===== src/rtl/mem_arb_pkg.sv =====
// mem_arb_pkg: shared definitions for the unified memory-port arbiter.
//   mem_arb_state_t         - arbiter FSM states (also exported on the debug port)
//   SRC_IF / SRC_D          - requester IDs used to name the arbitration winner
//   DEFAULT_MAX_DATA_STREAK - default data-grant streak limit in fair mode
package mem_arb_pkg;

  typedef enum logic [1:0] {
    ST_IDLE      = 2'd0,
    ST_WAIT_IF   = 2'd1,
    ST_WAIT_D    = 2'd2,
    ST_WAIT_DROP = 2'd3
  } mem_arb_state_t;

  localparam logic SRC_IF = 1'b0;
  localparam logic SRC_D  = 1'b1;

  localparam int DEFAULT_MAX_DATA_STREAK = 4;

endpackage


===== src/rtl/mem_arb_streak_ctr.sv =====
// mem_arb_streak_ctr: counts consecutive data grants issued while the IF
// requester was waiting, and raises force_if once the streak limit is hit so
// the next arbitration goes to IF. Used only when MEM_ARB_FAIR_EN is defined.
// Ports:
//   clk, rst  - clock, synchronous active-high reset
//   idle      - arbiter is in IDLE this cycle
//   if_req    - IF request level
//   if_grant  - IF handshake this cycle (clears the streak)
//   d_grant   - data handshake this cycle
//   force_if  - streak limit reached; IF must win the next arbitration
// MAX_DATA_STREAK must lie in 1..15 (4-bit counter).
module mem_arb_streak_ctr
  import mem_arb_pkg::*;
#(
  parameter int MAX_DATA_STREAK = DEFAULT_MAX_DATA_STREAK
) (
  input  logic clk,
  input  logic rst,
  input  logic idle,
  input  logic if_req,
  input  logic if_grant,
  input  logic d_grant,
  output logic force_if
);

  localparam logic [3:0] MAX_CNT = 4'(MAX_DATA_STREAK);

  logic [3:0] cnt;

  // An IDLE cycle with no IF request means IF is not being starved, so the
  // streak restarts. The counter saturates at the limit.
  always_ff @(posedge clk) begin
    if (rst) begin
      cnt <= 4'd0;
    end else if (if_grant) begin
      cnt <= 4'd0;
    end else if (idle && !if_req) begin
      cnt <= 4'd0;
    end else if (d_grant && if_req && (cnt != MAX_CNT)) begin
      cnt <= cnt + 4'd1;
    end
  end

  assign force_if = (cnt == MAX_CNT);

endmodule


===== src/rtl/mem_port_arbiter.sv =====
// mem_port_arbiter: shares the single unified memory port between the
// instruction-fetch (IF) requester and the load/store (data) requester, with
// at most one transaction outstanding. Responses are routed back to the
// requester that issued them; a fetch flushed while in flight has its
// response silently dropped.
//
// Ports:
//   clk, rst                           - clock, synchronous active-high reset
//   if_req/if_addr/if_gnt              - IF request channel
//   if_rvalid/if_rdata                 - IF response (0-latency from mem_rvalid)
//   if_flush                           - discard any in-flight fetch
//   d_req/d_we/d_be/d_addr/d_wdata     - data request channel
//   d_gnt, d_rvalid/d_rdata            - data grant and response
//   mem_req/mem_we/mem_be/mem_addr/mem_wdata, mem_gnt - slave request channel
//   mem_rvalid/mem_rdata               - slave response
//   state                              - debug view of the arbiter FSM
//
// Handshake: a request is accepted in the cycle where mem_req and mem_gnt are
// both high; requesters hold req/addr/wdata stable until granted. The slave
// answers with a single mem_rvalid pulse at least one cycle after the grant.
//
// Configuration: define MEM_ARB_FAIR_EN to cap consecutive data grants while
// IF waits at MAX_DATA_STREAK; otherwise data has strict priority and IF can
// starve under continuous data traffic.
module mem_port_arbiter
  import mem_arb_pkg::*;
#(
  parameter int ADDR_W          = 32,
  parameter int DATA_W          = 32,
  parameter int MAX_DATA_STREAK = DEFAULT_MAX_DATA_STREAK
) (
  input  logic              clk,
  input  logic              rst,
  input  logic              if_req,
  input  logic [ADDR_W-1:0] if_addr,
  output logic              if_gnt,
  output logic              if_rvalid,
  output logic [DATA_W-1:0] if_rdata,
  input  logic              if_flush,
  input  logic              d_req,
  input  logic              d_we,
  input  logic [3:0]        d_be,
  input  logic [ADDR_W-1:0] d_addr,
  input  logic [DATA_W-1:0] d_wdata,
  output logic              d_gnt,
  output logic              d_rvalid,
  output logic [DATA_W-1:0] d_rdata,
  output logic              mem_req,
  output logic              mem_we,
  output logic [3:0]        mem_be,
  output logic [ADDR_W-1:0] mem_addr,
  output logic [DATA_W-1:0] mem_wdata,
  input  logic              mem_gnt,
  input  logic              mem_rvalid,
  input  logic [DATA_W-1:0] mem_rdata,
  output mem_arb_state_t    state
);

  logic idle;
  logic winner;
  logic force_if;

`ifdef MEM_ARB_FAIR_EN
  mem_arb_streak_ctr #(
    .MAX_DATA_STREAK(MAX_DATA_STREAK)
  ) u_streak (
    .clk      (clk),
    .rst      (rst),
    .idle     (idle),
    .if_req   (if_req),
    .if_grant (if_gnt),
    .d_grant  (d_gnt),
    .force_if (force_if)
  );
`else
  assign force_if = 1'b0;
`endif

  // Arbitration, request muxing and response routing. Outputs are held at 0
  // while rst is high so the port is quiet during reset.
  always_comb begin
    idle = (state == ST_IDLE) && !rst;

    // Data normally wins: it belongs to the older instruction.
    winner = SRC_D;
    if (force_if && if_req) begin
      winner = SRC_IF;
    end else if (d_req) begin
      winner = SRC_D;
    end else if (if_req) begin
      winner = SRC_IF;
    end

    mem_req   = idle && (if_req || d_req);
    mem_we    = 1'b0;
    mem_be    = 4'h0;
    mem_addr  = '0;
    mem_wdata = '0;
    if (mem_req) begin
      if (winner == SRC_D) begin
        mem_we    = d_we;
        mem_be    = d_be;
        mem_addr  = d_addr;
        mem_wdata = d_wdata;
      end else begin
        // Fetches read a full word.
        mem_be   = 4'hF;
        mem_addr = if_addr;
      end
    end

    if_gnt = mem_req && mem_gnt && (winner == SRC_IF);
    d_gnt  = mem_req && mem_gnt && (winner == SRC_D);

    // A flush coinciding with the response drops it.
    if_rvalid = !rst && (state == ST_WAIT_IF) && mem_rvalid && !if_flush;
    d_rvalid  = !rst && (state == ST_WAIT_D) && mem_rvalid;
    if_rdata  = if_rvalid ? mem_rdata : '0;
    d_rdata   = d_rvalid ? mem_rdata : '0;
  end

  always_ff @(posedge clk) begin
    if (rst) begin
      state <= ST_IDLE;
    end else begin
      case (state)
        ST_IDLE: begin
          // mem_rvalid in IDLE (including in a grant cycle) is ignored.
          if (mem_req && mem_gnt) begin
            if (winner == SRC_D) begin
              state <= ST_WAIT_D;
            end else if (if_flush) begin
              state <= ST_WAIT_DROP;
            end else begin
              state <= ST_WAIT_IF;
            end
          end
        end
        ST_WAIT_IF: begin
          if (mem_rvalid) begin
            state <= ST_IDLE;
          end else if (if_flush) begin
            state <= ST_WAIT_DROP;
          end
        end
        ST_WAIT_D, ST_WAIT_DROP: begin
          if (mem_rvalid) begin
            state <= ST_IDLE;
          end
        end
        default: state <= ST_IDLE;
      endcase
    end
  end

  // The slave must not answer in the cycle it grants.
  a_no_rvalid_in_grant: assert property (@(posedge clk) disable iff (rst)
    !(mem_req && mem_gnt && mem_rvalid));

  a_streak_range: assert property (@(posedge clk)
    (MAX_DATA_STREAK >= 1) && (MAX_DATA_STREAK <= 15));

endmodule


===== config.mk =====
export PLATFORM = asap7
export DESIGN_NAME = mem_port_arbiter
export DESIGN_NICKNAME = d
export VERILOG_FILES = /design/src/rtl/mem_arb_pkg.sv /design/src/rtl/mem_arb_streak_ctr.sv /design/src/rtl/mem_port_arbiter.sv
export SDC_FILE = /design/constraint.sdc
export NUM_CORES = 1
export LEC_CHECK = 0
export ABC_AREA = 1
export BUFFER_PORTS_ARGS = -buffer_cell BUFx2_ASAP7_75t_R
export CORE_MARGIN = 1.5
export CORE_UTILIZATION = 35
export CORNER = TC
export DETAILED_ROUTE_END_ITERATION = 8
export PLACE_DENSITY = 0.95
export SYNTH_ARGS = -nofsm -noshare
export SYNTH_HDL_FRONTEND = slang
export SYNTH_SLANG_ARGS = --single-unit

===== constraint.sdc =====
# times in ps, capacitances in fF
create_clock -name clk -period 540 [get_ports clk]
set_clock_uncertainty 5 [all_clocks]
set_input_delay 54 -clock clk [delete_from_list [all_inputs] [get_ports clk]]
set_output_delay 54 -clock clk [all_outputs]
set_load 3 [all_outputs]

===== asap7_excerpts/config.mk =====
# Some lines of asap7/config.mk
# A value set with ?= is a default, which the design's own settings replace.
export DONT_USE_CELLS          = *x1p*_ASAP7* *xp*_ASAP7*
export DONT_USE_CELLS          += SDF* ICG*
export IO_PLACER_H             ?= M4
export IO_PLACER_V             ?= M5
export PLACE_DENSITY ?= 0.60
export MIN_ROUTING_LAYER       ?= M2
export MIN_CLK_ROUTING_LAYER   ?= M4
export MAX_ROUTING_LAYER       ?= M7

===== asap7_excerpts/tech.lef =====
# Some lines of asap7/lef/asap7_tech_1x_201209.lef
LAYER M1
  TYPE ROUTING ;
  DIRECTION VERTICAL ;
  PITCH 0.036 ;
  WIDTH 0.018 ;
END M1
LAYER M2
  TYPE ROUTING ;
  DIRECTION HORIZONTAL ;
  WIDTH 0.018 ;
  PITCH 0.045 0.036 ;
END M2
LAYER M3
  TYPE ROUTING ;
  DIRECTION VERTICAL ;
  PITCH 0.036 ;
  WIDTH 0.018 ;
END M3
LAYER M4
  TYPE ROUTING ;
  DIRECTION HORIZONTAL ;
  PITCH 0.048 ;
  WIDTH 0.024 ;
END M4
LAYER M5
  TYPE ROUTING ;
  DIRECTION VERTICAL ;
  PITCH 0.048 ;
  WIDTH 0.024 ;
END M5
LAYER M6
  TYPE ROUTING ;
  DIRECTION HORIZONTAL ;
  PITCH 0.064 ;
  WIDTH 0.032 ;
END M6
LAYER M7
  TYPE ROUTING ;
  DIRECTION VERTICAL ;
  PITCH 0.064 ;
  WIDTH 0.032 ;
  TYPE ROUTING ;
  DIRECTION VERTICAL ;
END M7
# Some lines of asap7/lef/asap7sc7p5t_28_R_1x_220121a.lef
SITE asap7sc7p5t
  CLASS CORE ;
  SIZE 0.054 BY 0.270 ;
END asap7sc7p5t

===== asap7_excerpts/setRC.tcl =====
# Some lines of asap7/setRC.tcl
# kohm/um and fF/um, for estimates until the routed wires are extracted.
set_layer_rc -layer M2 -resistance 4.62311E-02 -capacitance 1.84542E-01
set_layer_rc -layer M3 -resistance 3.63251E-02 -capacitance 1.53955E-01
set_layer_rc -layer M4 -resistance 2.03083E-02 -capacitance 1.89434E-01
set_layer_rc -layer M5 -resistance 1.93005E-02 -capacitance 1.71593E-01
set_layer_rc -layer M6 -resistance 1.18619E-02 -capacitance 1.76146E-01
set_layer_rc -layer M7 -resistance 1.25311E-02 -capacitance 1.47030E-01
set_wire_rc -signal -resistance 3.23151E-02 -capacitance 1.73323E-01
set_wire_rc -clock -resistance 5.13971E-02 -capacitance 1.44549E-01

===== asap7_excerpts/cells.lib =====
/* Parts of the Liberty data used for synthesis and timing (excerpt, values as in the source). It
   holds, for a selection of cell families, the type with the most instances after synthesis (run
   1). Some cells of the worst setup path after layout (run 1) are included. Some of that path's
   arcs have their delay table, in full. Further tables are examples, with their first few index
   points only. All files have the units and conditions of the first. Other cells, attributes and
   tables are omitted. */
/* asap7/lib/NLDM/asap7sc7p5t_AO_RVT_TT_nldm_211120.lib.gz */
library (asap7sc7p5t_AO_RVT_TT_nldm_211120) {
  delay_model : table_lookup;
  capacitive_load_unit (1,ff);
  leakage_power_unit : "1pW";
  time_unit : "1ps";
  voltage_unit : "1V";
  nom_temperature : 25;
  nom_voltage : 0.7;
  operating_conditions (PVT_0P7V_25C) {
    process : 1;
    temperature : 25;
    voltage : 0.7;
  }
  cell (AO21x1_ASAP7_75t_R) {
    area : 0.08748;
    leakage_power () {
      value : 121.333;
    }
    pin (Y) {
      direction : output;
      function : "(A1 * A2) + (B)";
      max_capacitance : 46.08;
    }
    pin (A1) {
      direction : input;
      capacitance : 0.556025;
      rise_capacitance : 0.556025;
      fall_capacitance : 0.547479;
    }
    pin (A2) {
      direction : input;
      capacitance : 0.57002;
      rise_capacitance : 0.57002;
      fall_capacitance : 0.56961;
    }
    pin (B) {
      direction : input;
      capacitance : 0.570737;
      rise_capacitance : 0.56451;
      fall_capacitance : 0.570737;
    }
  }
}
/* asap7/lib/NLDM/asap7sc7p5t_INVBUF_RVT_TT_nldm_220122.lib.gz */
library (asap7sc7p5t_INVBUF_RVT_TT_nldm_211120) {
  lu_table_template (delay_template_7x7_x1) {
    variable_1 : input_net_transition;
    variable_2 : total_output_net_capacitance;
  }
  cell (BUFx2_ASAP7_75t_R) {
    area : 0.0729;
    pin (Y) {
      direction : output;
      function : "A";
      max_capacitance : 92.16;
      timing () {
        related_pin : "A";
        timing_sense : positive_unate;
        timing_type : combinational;
        cell_rise (delay_template_7x7_x1) {
          index_1 ("5, 10, 20, 40, 80, 160, 320");
          index_2 ("1.44, 2.88, 5.76, 11.52, 23.04, 46.08, 92.16");
          values ( \
            "17.1391, 20.4947, 26.5415, 38.1179, 60.9729, 106.576, 197.685", \
            "18.9382, 22.2233, 28.3809, 39.8884, 62.7182, 108.327, 199.436", \
            "22.2077, 25.515, 31.5351, 43.0399, 65.9169, 111.526, 202.637", \
            "27.6291, 31.04, 37.1229, 48.6769, 71.4952, 117.088, 208.215", \
            "34.9755, 38.488, 44.615, 56.2311, 79.1033, 124.755, 215.846", \
            "44.65, 48.4698, 54.6971, 66.3408, 89.2373, 135.164, 226.117", \
            "56.8816, 61.3067, 67.9985, 79.7046, 102.412, 148.057, 239.265" \
          );
        }
      }
    }
    pin (A) {
      direction : input;
      capacitance : 0.534279;
      rise_capacitance : 0.534279;
      fall_capacitance : 0.53423;
    }
  }
  cell (BUFx6f_ASAP7_75t_R) {
    area : 0.1458;
    leakage_power () {
      value : 409.272;
    }
    pin (Y) {
      direction : output;
      function : "A";
      max_capacitance : 184.32;
    }
    pin (A) {
      direction : input;
      capacitance : 1.20287;
      rise_capacitance : 1.20169;
      fall_capacitance : 1.20287;
    }
  }
  cell (INVx5_ASAP7_75t_R) {
    area : 0.10206;
    pin (Y) {
      direction : output;
      function : "!A";
      max_capacitance : 184.32;
      timing () {
        related_pin : "A";
        timing_sense : negative_unate;
        timing_type : combinational;
        cell_fall (delay_template_7x7_x1) {
          index_1 ("5, 10, 20, 40, 80, 160, 320");
          index_2 ("2.88, 5.76, 11.52, 23.04, 46.08, 92.16, 184.32");
          values ( \
            "5.39867, 7.35245, 11.1407, 18.7391, 33.7975, 63.9166, 124.243", \
            "6.9175, 9.04748, 12.8291, 20.3205, 35.5168, 65.5972, 125.824", \
            "8.99907, 11.9048, 16.3926, 24.0205, 38.9911, 69.0751, 129.361", \
            "11.7272, 15.7942, 21.9666, 31.1393, 46.2684, 76.5042, 136.898", \
            "15.1485, 20.7386, 29.2722, 41.9583, 60.3366, 90.7784, 150.925", \
            "19.4751, 27.2404, 38.8749, 56.4584, 81.9166, 119.241, 180.032", \
            "24.3913, 35.0684, 51.1688, 75.0893, 110.139, 161.462, 236.435" \
          );
        }
      }
    }
    pin (A) {
      direction : input;
      capacitance : 2.90749;
      rise_capacitance : 2.90695;
      fall_capacitance : 2.90749;
    }
  }
}
/* asap7/lib/NLDM/asap7sc7p5t_OA_RVT_TT_nldm_211120.lib.gz */
library (asap7sc7p5t_OA_RVT_TT_nldm_211120) {
  cell (OAI21x1_ASAP7_75t_R) {
    area : 0.11664;
    leakage_power () {
      value : 140.085;
    }
    pin (Y) {
      direction : output;
      function : "(!A1 * !A2) + (!B)";
      max_capacitance : 46.08;
    }
    pin (A1) {
      direction : input;
      capacitance : 1.1124;
      rise_capacitance : 1.1124;
      fall_capacitance : 1.09705;
    }
    pin (A2) {
      direction : input;
      capacitance : 0.952497;
      rise_capacitance : 0.952497;
      fall_capacitance : 0.952422;
    }
    pin (B) {
      direction : input;
      capacitance : 1.25069;
      rise_capacitance : 1.24855;
      fall_capacitance : 1.25069;
    }
  }
}
/* asap7/lib/NLDM/asap7sc7p5t_SIMPLE_RVT_TT_nldm_211120.lib.gz */
library (asap7sc7p5t_SIMPLE_RVT_TT_nldm_211120) {
  lu_table_template (delay_template_7x7_x1) {
    variable_1 : input_net_transition;
    variable_2 : total_output_net_capacitance;
  }
  power_lut_template (power_template_7x7_x1) {
    variable_1 : input_transition_time;
    variable_2 : total_output_net_capacitance;
  }
  cell (AND2x2_ASAP7_75t_R) {
    area : 0.08748;
    leakage_power () {
      value : 149.786;
    }
    pin (Y) {
      direction : output;
      function : "(A * B)";
      max_capacitance : 92.16;
      internal_power () {
        related_pin : "B";
        rise_power (power_template_7x7_x1) {
          index_1 ("5, 10, 20");
          index_2 ("1.44, 2.88, 5.76");
          values ( \
            "0.175097, 0.183024, 0.191141", \
            "0.171715, 0.179555, 0.187858", \
            "0.165623, 0.170173, 0.177414" \
          );
        }
      }
    }
    pin (A) {
      direction : input;
      capacitance : 0.483326;
      rise_capacitance : 0.483326;
      fall_capacitance : 0.470103;
    }
    pin (B) {
      direction : input;
      capacitance : 0.526322;
      rise_capacitance : 0.526025;
      fall_capacitance : 0.526322;
    }
  }
  cell (NAND3x1_ASAP7_75t_R) {
    area : 0.16038;
    leakage_power () {
      value : 116.986;
    }
    pin (Y) {
      direction : output;
      function : "(!A) + (!B) + (!C)";
      max_capacitance : 46.08;
    }
    pin (A) {
      direction : input;
      capacitance : 1.29358;
      rise_capacitance : 1.29249;
      fall_capacitance : 1.29358;
    }
    pin (B) {
      direction : input;
      capacitance : 1.26033;
      rise_capacitance : 1.26033;
      fall_capacitance : 1.20717;
    }
    pin (C) {
      direction : input;
      capacitance : 1.208;
      rise_capacitance : 1.208;
      fall_capacitance : 1.14982;
    }
  }
  cell (NOR2x2_ASAP7_75t_R) {
    area : 0.1458;
    pin (Y) {
      direction : output;
      function : "(!A * !B)";
      max_capacitance : 92.16;
      timing () {
        related_pin : "B";
        timing_sense : negative_unate;
        timing_type : combinational;
        cell_rise (delay_template_7x7_x1) {
          index_1 ("5, 10, 20, 40, 80, 160, 320");
          index_2 ("1.44, 2.88, 5.76, 11.52, 23.04, 46.08, 92.16");
          values ( \
            "8.34589, 11.2507, 17.0118, 28.2723, 50.7796, 95.738, 185.601", \
            "9.89096, 12.8734, 18.6496, 29.9308, 52.5435, 97.4514, 187.264", \
            "12.4282, 16.01, 21.7877, 33.1574, 55.6265, 100.49, 190.381", \
            "15.8227, 20.4957, 27.949, 39.6375, 62.1807, 107.256, 196.874", \
            "20.1114, 26.5314, 36.6688, 52.0416, 75.9927, 120.925, 210.315", \
            "25.5267, 34.1195, 47.5992, 68.4126, 100.217, 147.987, 238.288", \
            "32.1251, 43.3743, 61.5303, 89.5269, 132.023, 196.224, 293.337" \
          );
        }
      }
    }
    pin (A) {
      direction : input;
      capacitance : 1.93079;
      rise_capacitance : 1.86264;
      fall_capacitance : 1.93079;
    }
    pin (B) {
      direction : input;
      capacitance : 2.05083;
      rise_capacitance : 2.05083;
      fall_capacitance : 2.04352;
    }
  }
}

# == Word-level counts from Yosys, hierarchy flattened ==
# Cells that the tools add are included.
# totals
reg_bits,2
latch_bits,0
ram_bits,0
rom_bits,0
in_bits,140
output_inout_bits,140
elab_cells,43
mem_count,0
# classes
addsub,0
multipliers,0
div_mod_pow,0
magnitude_cmp,0
eq_ne,6
shifts,0
n_mux,19
n_bitwise,1
n_reduce_logical,16
# ops
operator,n
32-bit 2-to-1 mux,6
2-bit 2-to-1 mux,6
1-bit logical AND,10
4-bit 2-to-1 mux,2
2-bit one-hot mux with 3 select lines,1
"2-bit equality test, second input constant",2
1-bit 2-to-1 mux,4
"3-bit != test, second input constant",1
3-bit AND reduction,1
"2-bit by 1-bit equality test with 1-bit output, second input constant",1
1-bit logical NOT,2
2-bit logical NOT,1
"2-bit by 1-bit != test with 1-bit output, second input constant",1
"2-bit != test, second input constant",1
2-bit OR reduction,1
1-bit logical OR,1
1-bit NOT,1

# == Longest topological paths before layout ==
# Gate-level depths: netlist (run 1).
# logic_depth
depth_word,6
depth_mapped,6
ltp_nobuf,5

# == Least setup slack after synthesis (run 1) ==
# OpenSTA, ideal clock, no wires.
# synth_timing
kind,flip-flop to output port
start,register state[1]
end,output port mem_addr[0]
t_arrival_ps,197.3
required_time_ps,481.0
setup_slack_ps,283.7
path_stages_with_launch,6
path_buffers,1
cell_sequence,DFFHQNx1 > AND2x4 > INVx5 > NOR2x2 > BUFx2 > AND2x2
# synth_between
elab_chain_cells,4
# synth_rtl
element,line_no,rtl
"start, declared",mem_port_arbiter.sv:56,output mem_arb_state_t state
"start signal, assigned",mem_port_arbiter.sv:124,state <= ST_IDLE;
"start signal, assigned",mem_port_arbiter.sv:131,state <= ST_WAIT_D;
"start signal, assigned",mem_port_arbiter.sv:133,state <= ST_WAIT_DROP;
2-bit logical NOT,mem_port_arbiter.sv:82,idle = (state == ST_IDLE) && !rst;
1-bit logical AND,mem_port_arbiter.sv:82,
1-bit logical AND,mem_port_arbiter.sv:94,mem_req = idle && (if_req || d_req);
32-bit 2-to-1 mux,mem_port_arbiter.sv:99,if (mem_req) begin
"end, declared",mem_port_arbiter.sv:51,"output logic [ADDR_W-1:0] mem_addr,"
# No other way between the ends.

# == Worst setup path in the final report (run 1) ==
# layout_timing
start,register state[1]
end,output port mem_wdata[29]
# layout_between
elab_chain_cells,4
# layout_rtl
element,line_no,rtl
2-bit logical NOT,mem_port_arbiter.sv:82,
1-bit logical AND,mem_port_arbiter.sv:82,
1-bit logical AND,mem_port_arbiter.sv:94,
32-bit 2-to-1 mux,mem_port_arbiter.sv:99,
"end, declared",mem_port_arbiter.sv:52,"output logic [DATA_W-1:0] mem_wdata,"
# No other way between the ends.

# == Use of the excerpt's cells after synthesis (run 1) ==
# synth_cell_usage
lib_cell,n,total_area_um2
AND2x2,126,11.022
AO21x1,33,2.887
BUFx6f,9,1.312
BUFx2,5,0.364
OAI21x1,4,0.467
NAND3x1,3,0.481
NOR2x2,1,0.146
INVx5,1,0.102
other types (19),70,7.203
total,252,23.984

# == Cell delays on the worst setup path of the routed design (run 1) ==
# Loads are pin plus wire capacitance. Wire resistance can move a delay away from a plain table lookup.
# layout_path_start
kind,flip-flop to output port
launch_clk_at_ps,32.1
# layout_arcs
lib_cell,arc,edges,input_wire_delay_ps,in_slew_ps,fanout,output_load_fF,arc_delay_ps
DFFHQNx1,CLK to QN,rise to rise,0.0,7.2,4,5.34,71.6
AND2x4,B to Y,rise to rise,0.3,59.2,2,4.47,33.3
INVx5,A to Y,rise to fall,0.4,16.6,3,4.54,9.6
NOR2x2,B to Y,fall to rise,0.4,11.1,72,49.10,86.1
AND3x2,A to Y,rise to rise,30.1,254.9,1,0.76,64.0
BUFx2,A to Y,rise to rise,0.1,17.9,1,3.25,25.4
# layout_path_end
t_arrival_ps,353.8
required_time_ps,481.0
setup_slack_ps,127.2

==> results of run 1 <==
cell type report:
cell class	count	area, µm²
clock buffers	3	0.219
well taps	60	1.75
fillers	372	23.2
repair buffers	279	20.3
inverters	9	0.569
flip-flops and latches	2	0.583
multi-input cells	218	20.3
logic make-up (layout without fill, tap and decap cells):
family	count (synthesis)	after routing	share of synthesized area, %
and+or+nand+nor	175	175	68.0
DFF	2	2	2.43
buffers and inverters	32	291	12.9
AOI/OAI and AO/OA	43	43	16.7
routing by layer:
metal  wire length, µm  share of wire, %  up-vias
M6                   4              0.32        4
M5                 194                16        2
M7                   0                 0        -
M3                 514                41      350
M1                   -                 -     1329
M4                 190                15      195
M2                 340                27     1491
cells in the final DEF (no fill, tap or decap), types with 3 or more instances in the layout:
master / count
AND2x4: 3
INVx2: 3
AND2x2: 126
INVx1: 3
AND3x2: 3
BUFx2: 282
OA21x2: 4
AO21x1: 33
NAND3x1: 3
AND3x1: 31
OAI21x1: 4
per-stage QoR:
stage               cell area (µm²)  hold WS (ps)  cells
floorplan                      24.0          43.7    252
global placement               43.6          66.5    568
detailed placement             43.6          66.7    568
CTS                            43.8          32.6    571
global route                   43.8          33.3    571
finish                         43.8          32.3    571
power groups by stage:
stage,Sequential [µW],Combinational [µW],Clock [µW]
floorplan,5.87,57.0,0
global route,5.88,91.8,8.16
CTS,5.87,88.5,7.90
global placement,5.89,87.2,0
finish,5.86,88.3,7.93
detailed placement,5.94,88.3,0
critical path: cells and delay by family (launching register included):
| kind | cells | cell delay, ps |
|---|---|---|
| simple gates | 3 | 183 |
| flops | 1 | 72 |
| buf+inv | 2 | 35 |
worst max path at each step:
stage	start	to	slack, ps	cells past startpoint
after global placement	rst	mem_wdata[28]	179	6
after global routing	state[1]$_SDFFE_PP0P_	mem_wdata[29]	127	5
final	state[1]$_SDFFE_PP0P_	mem_wdata[29]	127	5
after floorplan	state[1]$_SDFFE_PP0P_	mem_addr[0]	284	5
after CTS	state[1]$_SDFFE_PP0P_	mem_wdata[29]	140	5
after detailed placement	rst	mem_wdata[29]	173	6
==> impl_metrics.toml, run 1 <==
[clocking]
cts_buffers = 3
cts.sinks = 2
cts_resized = 0
clk_path_buf_depth = 2
cts_max_level = 1
cts_tree = "done"
cts_setup_buffers = 0
hold_buffers = 0
cts_root_buffer = "BUFx2"
clock_latency_ps = 32
clk_pin_slew_worst_paths_ps = 7

[logic_synthesis]
yosysWarnings = 1
syn-cell-area_um2 = 24.0
synth_top_cell_by_area = "AND2x2"
syn-num-nets = 392
syn_area_per_cell_um2 = 0.0952
synth_cells = 252
ys_types = 27
synth_top_area_share_pct = 46.0
ys_top_cells_by_count = "AND2x2, AO21x1, AND3x1"
async_flop_share_pct = 0
ys_ff_latch = 2
yosysMostFrequentCell = "AND2x2"
synth_area_leaders = "AND2x2, AO21x1, AND3x1"
seq_area_frac_synth_pct = 2.43
yosys_most_used_dff = "DFFHQNx1"

[grt]
grt_pass1_wl_mm = 1.76
grt_overflow = 0
grt_pass1_vias = 3270
use_m4_pct = 6.29
gr-usage-m2_pct = 18.8
grt_max_degree = 73
busiest_layer = "M3"
grtUsageTotal_pct = 11.0
use_m3_pct = 21.0

[timing]
timing.final.crit_share_pct = 76.5
fin_ws_ps = 127
rsz0062_at_grt = "no"
drv_slew = 0
hold_viol_final = 0
post-route-min-period_ps = 413
fmaxAchievable_mhz = 2420
finalSetupTns_ps = 0
relSlewSlack_pct = 18.9
worstMarginPinSlew_ps = 260
setup_viol = 0

[hold_path]
hold_path_startpoint = "rst"
hold_end = "state[1]$_SDFFE_PP0P_"
holdPathStages = 2
hp-class = "primary input to flip-flop"

[floorplan]
die_y_um = 11.3
core_um2 = 66.9
initial_core_util_pct = 35.8
die-area_um2 = 127
placement_rows = 30
io_pins = 280
die_x_um = 11.3

[critical_path]
rr_worst_depth = 5
critical_path_class = "flip-flop to primary output"
crit_fanout = 72
regToRegSetupSlack_ps = 351
r2r_start = "state[0]$_SDFFE_PP0P_"
crit_arrival_ps = 354
cp-start-kind = "flip-flop"
worstPathRequired_ps = 481
critPathMaxStageDelay_ps = 86
endpoint_kind = "primary output"
regToRegEndpoint = "state[0]$_SDFFE_PP0P_"
cp_cell_sequence = "AND2x4, INVx5, NOR2x2, AND3x2, BUFx2"
crit_slowest_cell = "NOR2x2"

[cells_and_area]
num_antenna_cells = 0
final_layout_size_suffix_gt1_share_pct = 84.1
top_register = "state"
final_core_util_pct = 65.4
top_regs = "state: 2 flops"
largest_register_ffs = 2
nNetsFinal = 653
synthToLayoutAreaGrowth_pct = 82.5

[outcome]
status = "complete, no violations"

[pwr]
p_per_area_mw_per_mm2 = 2330
p_clk_share_pct = 7.8
p_total_uw = 102
ir_drop_mv = 0.619
p_leak_uw = 0.0496
p_switching_uw = 45.4
p_int_uw = 56.6
comb_power_share_pct = 86.5
sw_frac_of_total_pct = 44.5
seqPwrFrac_pct = 5.7

[route]
wl_per_cell_um = 2.18
dr.pass1.iters = 4
wl_mm = 1.25
viasPerCell = 5.90
vias = 3371
drc_errors = 0
dr.first_iter.drc_count = 82
ant_nets = 0

[job]
cap_violations = 0

[place]
gp_congestion = 0.598
dp_hpwl_mm = 1.10
io_buffers = 279
dp_slack_ps = 173
Power figures use the tool's default switching activity.
==> run 2: changes to the inputs <==
--- a/config.mk
+++ b/config.mk
@@ -8,10 +8,10 @@
 export ABC_AREA = 1
 export BUFFER_PORTS_ARGS = -buffer_cell BUFx2_ASAP7_75t_R
 export CORE_MARGIN = 1.5
-export CORE_UTILIZATION = 35
+export CORE_UTILIZATION = 33
 export CORNER = TC
 export DETAILED_ROUTE_END_ITERATION = 8
-export PLACE_DENSITY = 0.95
+export PLACE_DENSITY = 0.92
 export SYNTH_ARGS = -nofsm -noshare
 export SYNTH_HDL_FRONTEND = slang
 export SYNTH_SLANG_ARGS = --single-unit
==> constraint.sdc (replaced) <==
# times in ps, capacitances in fF
create_clock -name clk -period 410 [get_ports clk]
set_clock_uncertainty 5 [all_clocks]
set_input_delay 41 -clock clk [delete_from_list [all_inputs] [get_ports clk]]
set_output_delay 41 -clock clk [all_outputs]
set_load 3 [all_outputs]
==> impl_metrics.toml, run 2 (synthesis results as in run 1) <==
[outcome]
status = "complete, no violations"

[grt]
grt_pass1_vias = 3435
grt_pass1_wl_mm = 1.85
grt_max_degree = 73
grt_overflow = 0
grtUsageTotal_pct = 10.8

[timing]
relSlewSlack_pct = 57.7
fmaxAchievable_mhz = 2930
rsz0062_at_grt = "no"
post-route-min-period_ps = 341
timing.final.crit_share_pct = 83.3
whs_ps = 19.0
hold_viol_final = 0
finalSetupTns_ps = 0
drv_slew = 0
setup_viol = 0
worstMarginPinSlew_ps = 135

[pwr]
ir_drop_mv = 1.08
p_per_area_mw_per_mm2 = 3060
p_leak_uw = 0.0498
p_total_uw = 134

[route]
wl_mm = 1.26
vias = 3424
wl_per_cell_um = 2.19
viasPerCell = 5.97
ant_nets = 0
dr.pass1.iters = 4
drc_errors = 0
dr.first_iter.drc_count = 64

[floorplan]
placement_rows = 31
die-area_um2 = 133
die_y_um = 11.5
core_um2 = 71.0
initial_core_util_pct = 33.8
die_x_um = 11.5
io_pins = 280

[hold_path]
hold_path_startpoint = "rst"
hp-class = "primary input to flip-flop"

[place]
gp_congestion = 0.653
io_buffers = 279
dpl.cell_count = 571
dp_hpwl_mm = 1.12

[cells_and_area]
num_antenna_cells = 0
fin_cells = 574
nNetsFinal = 654
top_regs = "state: 2 flops"
most-common-layout-cells = "BUFx2, AND2x2, AO21x1, AND3x1"
synthToLayoutAreaGrowth_pct = 83.3
top_register = "state"
mostFrequentLayoutCell = "BUFx2"
final_layout_size_suffix_gt1_share_pct = 84.2
largest_register_ffs = 2
final_core_util_pct = 62.0

[clocking]
cts_resized = 0
cts_tree = "done"
cts_setup_buffers = 0
cts.sinks = 2
cts_buffers = 3
clk_pin_slew_worst_paths_ps = 7
clock_latency_ps = 33
cts_max_level = 1
clk_path_buf_depth = 2
cts_root_buffer = "BUFx2"
hold_buffers = 0

[critical_path]
r2r_start = "state[1]$_SDFFE_PP0P_"
cp-start-kind = "flip-flop"
crit_arrival_ps = 295
critical_path_class = "flip-flop to primary output"
worstPathRequired_ps = 364
endpoint_kind = "primary output"
crit_fanout = 72
crit_start = "state[1]$_SDFFE_PP0P_"

[job]
cap_violations = 0
## run 2: worst max-delay path, stage by stage, from the launching register on
cell,delay (ps)
DFFHQNx1,70
AND2x4,34
INVx5,10
NOR2x2,9
BUFx6f,29
AND2x2,48
BUFx2,25
## run 2: final timing paths
check                     endpoint  slack [ps]  cells past startpoint
max                   mem_addr[26]          69                      6
min reg2reg  state[0]$_SDFFE_PP0P_          83                      2
min          state[0]$_SDFFE_PP0P_          19                      2
max reg2reg  state[0]$_SDFFE_PP0P_         223                      5
## run 2: area by class of cell
class	count	area, µm²
Sequential cell	2	0.583
Timing Repair Buffer	280	20.5
Clock buffer	3	0.219
Inverter	9	0.569
Fill cell	385	27.0
Tap cell	62	1.81
Multi-Input combinational cell	218	20.3
## run 2: layer usage
layer	vias to the layer above	track usage (%)	part of all wire (%)	wire length, µm
M1	1331	-	-	-
M2	1502	17.5	27	336
M3	362	19.1	39	486
M4	229	6.84	15	194
M5	0	10.6	19	238
M6	0	0	0	0
M7	-	0	0	0
## run 2: report_power, final
group	internal, µW	switching, µW	total, µW
Combinational	60.3	56.0	116
Clock	7.29	3.09	10.4
Sequential	6.75	0.990	7.74
## run 2: through the flow
stage,setup slack (ps),instance area (µm²)
6_report,68.5,44.0
5_1_grt,69.6,44.0
4_1_cts,86.5,44.0
3_5_place_dp,109,43.8
3_3_place_gp,112,43.8
2_1_floorplan,167,24.0
==> run 3: changes to the inputs <==
--- a/config.mk
+++ b/config.mk
@@ -5,13 +5,13 @@
 export SDC_FILE = /design/constraint.sdc
 export NUM_CORES = 1
 export LEC_CHECK = 0
-export ABC_AREA = 1
+export ABC_AREA = 0
 export BUFFER_PORTS_ARGS = -buffer_cell BUFx2_ASAP7_75t_R
 export CORE_MARGIN = 1.5
-export CORE_UTILIZATION = 33
+export CORE_UTILIZATION = 31
 export CORNER = TC
 export DETAILED_ROUTE_END_ITERATION = 8
-export PLACE_DENSITY = 0.92
+export PLACE_DENSITY = 0.91
 export SYNTH_ARGS = -nofsm -noshare
 export SYNTH_HDL_FRONTEND = slang
 export SYNTH_SLANG_ARGS = --single-unit
==> constraint.sdc (replaced) <==
# times in ps, capacitances in fF
create_clock -name clk -period 320 [get_ports clk]
set_clock_uncertainty 5 [all_clocks]
set_input_delay 32 -clock clk [delete_from_list [all_inputs] [get_ports clk]]
set_output_delay 32 -clock clk [all_outputs]
set_load 3 [all_outputs]
==> impl_metrics.toml, run 3 <==
[floorplan]
placement_rows = 30
initial_core_util_pct = 32.2
core_um2 = 67.8
die_y_um = 11.4
io_pins = 280
die-area_um2 = 130
die_x_um = 11.4

[place]
io_buffers = 279
dp_hpwl_mm = 1.14
gp_congestion = 0.605

[grt]
grt_overflow = 0
grt_max_degree = 34
grtUsageTotal_pct = 10.8
grt_pass1_wl_mm = 1.72
grt_pass1_vias = 3212

[critical_path]
critPathMaxStageDelay_ps = 63
crit_fanout = 33
rr_worst_depth = 4
endpoint_kind = "primary output"
cp-start-kind = "flip-flop"
regToRegSetupSlack_ps = 76
critical_path_class = "flip-flop to primary output"
crit_slowest_cell = "DFFHQNx1"
regToRegEndpoint = "state[1]$_SDFFE_PP0P_"
cp_cell_sequence = "INVx1, AND5x1, BUFx3, AND2x2, BUFx2"
crit_arrival_ps = 260
worstPathRequired_ps = 283
r2r_start = "state[0]$_SDFFE_PP0P_"

[logic_synthesis]
yosysMostFrequentCell = "AND2x2"
ys_types = 20
synth_area_leaders = "AND2x2, AND3x1, AO21x1"
syn-cell-area_um2 = 21.8
ys_ff_latch = 2
synth_cells = 242
syn_area_per_cell_um2 = 0.0903
synth_top_area_share_pct = 52.1
yosysWarnings = 1
syn-num-nets = 382
synth_top_cell_by_area = "AND2x2"
yosys_most_used_dff = "DFFHQNx1"
async_flop_share_pct = 0
seq_area_frac_synth_pct = 2.67
ys_top_cells_by_count = "AND2x2, AND3x1, AO21x1"

[cells_and_area]
synthToLayoutAreaGrowth_pct = 95.7
mostFrequentLayoutCell = "BUFx2"
top_register = "state"
nNetsFinal = 651
n_fill_cell = 374
top_regs = "state: 2 flops"
final_core_util_pct = 63.0
num_antenna_cells = 0
final_layout_size_suffix_gt1_share_pct = 84.5
most-common-layout-cells = "BUFx2, AND2x2, AND3x1, AO21x1, BUFx3"
largest_register_ffs = 2

[timing]
setup_viol = 0
whs_ps = 31.6
hold_viol_final = 0
worstMarginPinSlew_ps = 82.8
relSlewSlack_pct = 74.1
post-route-min-period_ps = 297
fmaxAchievable_mhz = 3360
timing.final.crit_share_pct = 92.9
rsz0062_at_grt = "no"
finalSetupTns_ps = 0
drv_slew = 0

[clocking]
hold_buffers = 0
cts_tree = "done"
cts_resized = 0
clk_path_buf_depth = 2
cts_buffers = 3
cts.sinks = 2
cts_root_buffer = "BUFx2"
clock_latency_ps = 33
cts_max_level = 1
clk_pin_slew_worst_paths_ps = 7
cts_setup_buffers = 0

[hold_path]
hp-class = "primary input to flip-flop"
hold_end = "state[0]$_SDFFE_PP0P_"
hold_path_startpoint = "rst"
holdPathStages = 3

[route]
wl_m4_um = 246
wl_m2_um = 377
wl_per_cell_um = 2.18
dr.pass1.iters = 3
drc_errors = 0
top_layer = "M5"
viasPerCell = 5.72
vias = 3257
wl_mm = 1.24
wl_m3_um = 494
ant_nets = 0
dr.first_iter.drc_count = 53

[pwr]
p_switching_uw = 56.1
p_leak_uw = 0.0502
sw_frac_of_total_pct = 41.4
p_int_uw = 79.4
comb_power_share_pct = 84.1
p_clk_share_pct = 9.9
p_per_area_mw_per_mm2 = 3170
seqPwrFrac_pct = 6.1
ir_drop_mv = 0.813

[job]
cap_violations = 0

[outcome]
status = "complete, no violations"
run 3: final cells by class:
type | count | area [µm²] | share of cell area [%]
tap | 60 | 1.75 | 4.09
sequential | 2 | 0.583 | 1.36
clock buffer | 3 | 0.219 | 0.512
inverter | 6 | 0.262 | 0.614
multi-input combinational | 211 | 18.8 | 44.0
timing repair buffer | 287 | 21.1 | 49.4
run 3: critical path: cells and delay by family, from the launching register on:
kind,cells,cell delay (ps)
buf+inv,3,87
simple gates,2,71
flops,1,63
run 3: metrics by stage:
step                      power (µW)  cells  setup WS [ps]  area, µm²
final                            136    569           22.7       42.7
after global routing             141    569           9.10       42.7
after CTS                        136    569           22.8       42.7
after detailed placement         123    566           55.6       42.5
after global placement           121    566           59.3       42.5
after floorplan                 72.9    242           76.8       21.8
run 3: how the worst max path moves through the flow:
stage / to / slack [ps] / depth (start not counted) / startpoint
after floorplan: if_rdata[22] / 77 / 4 / state[0]$_SDFFE_PP0P_
after CTS: if_rdata[0] / 23 / 5 / state[0]$_SDFFE_PP0P_
after global routing: if_rdata[19] / 9 / 5 / state[0]$_SDFFE_PP0P_
after global placement: mem_addr[5] / 59 / 6 / rst
final: if_rdata[21] / 23 / 5 / state[0]$_SDFFE_PP0P_
after detailed placement: mem_addr[1] / 56 / 6 / rst
run 3: logic make-up after synthesis:
| family | count (synthesis) | share of synthesized area (%) |
|---|---|---|
| compound gates | 40 | 16.8 |
| simple gates | 171 | 69.4 |
| flops | 2 | 2.67 |
| buf+inv | 29 | 11.1 |
run 3: power groups by stage:
| stage | registers [µW] | clock network, µW | logic, µW |
|---|---|---|---|
| finish | 8.25 | 13.4 | 114 |
| floorplan | 8.34 | 0 | 64.5 |
| CTS | 8.25 | 13.7 | 114 |
| detailed placement | 8.37 | 0 | 114 |
| global route | 8.28 | 14.5 | 118 |
| global placement | 8.36 | 0 | 113 |
run 3: routing by layer:
layer | global-route usage, % | vias up
M5 | 6.14 | 0
M1 | - | 1316
M6 | 0 | 0
M3 | 19.9 | 322
M2 | 18.9 | 1491
M4 | 8.29 | 128
M7 | 0 | -
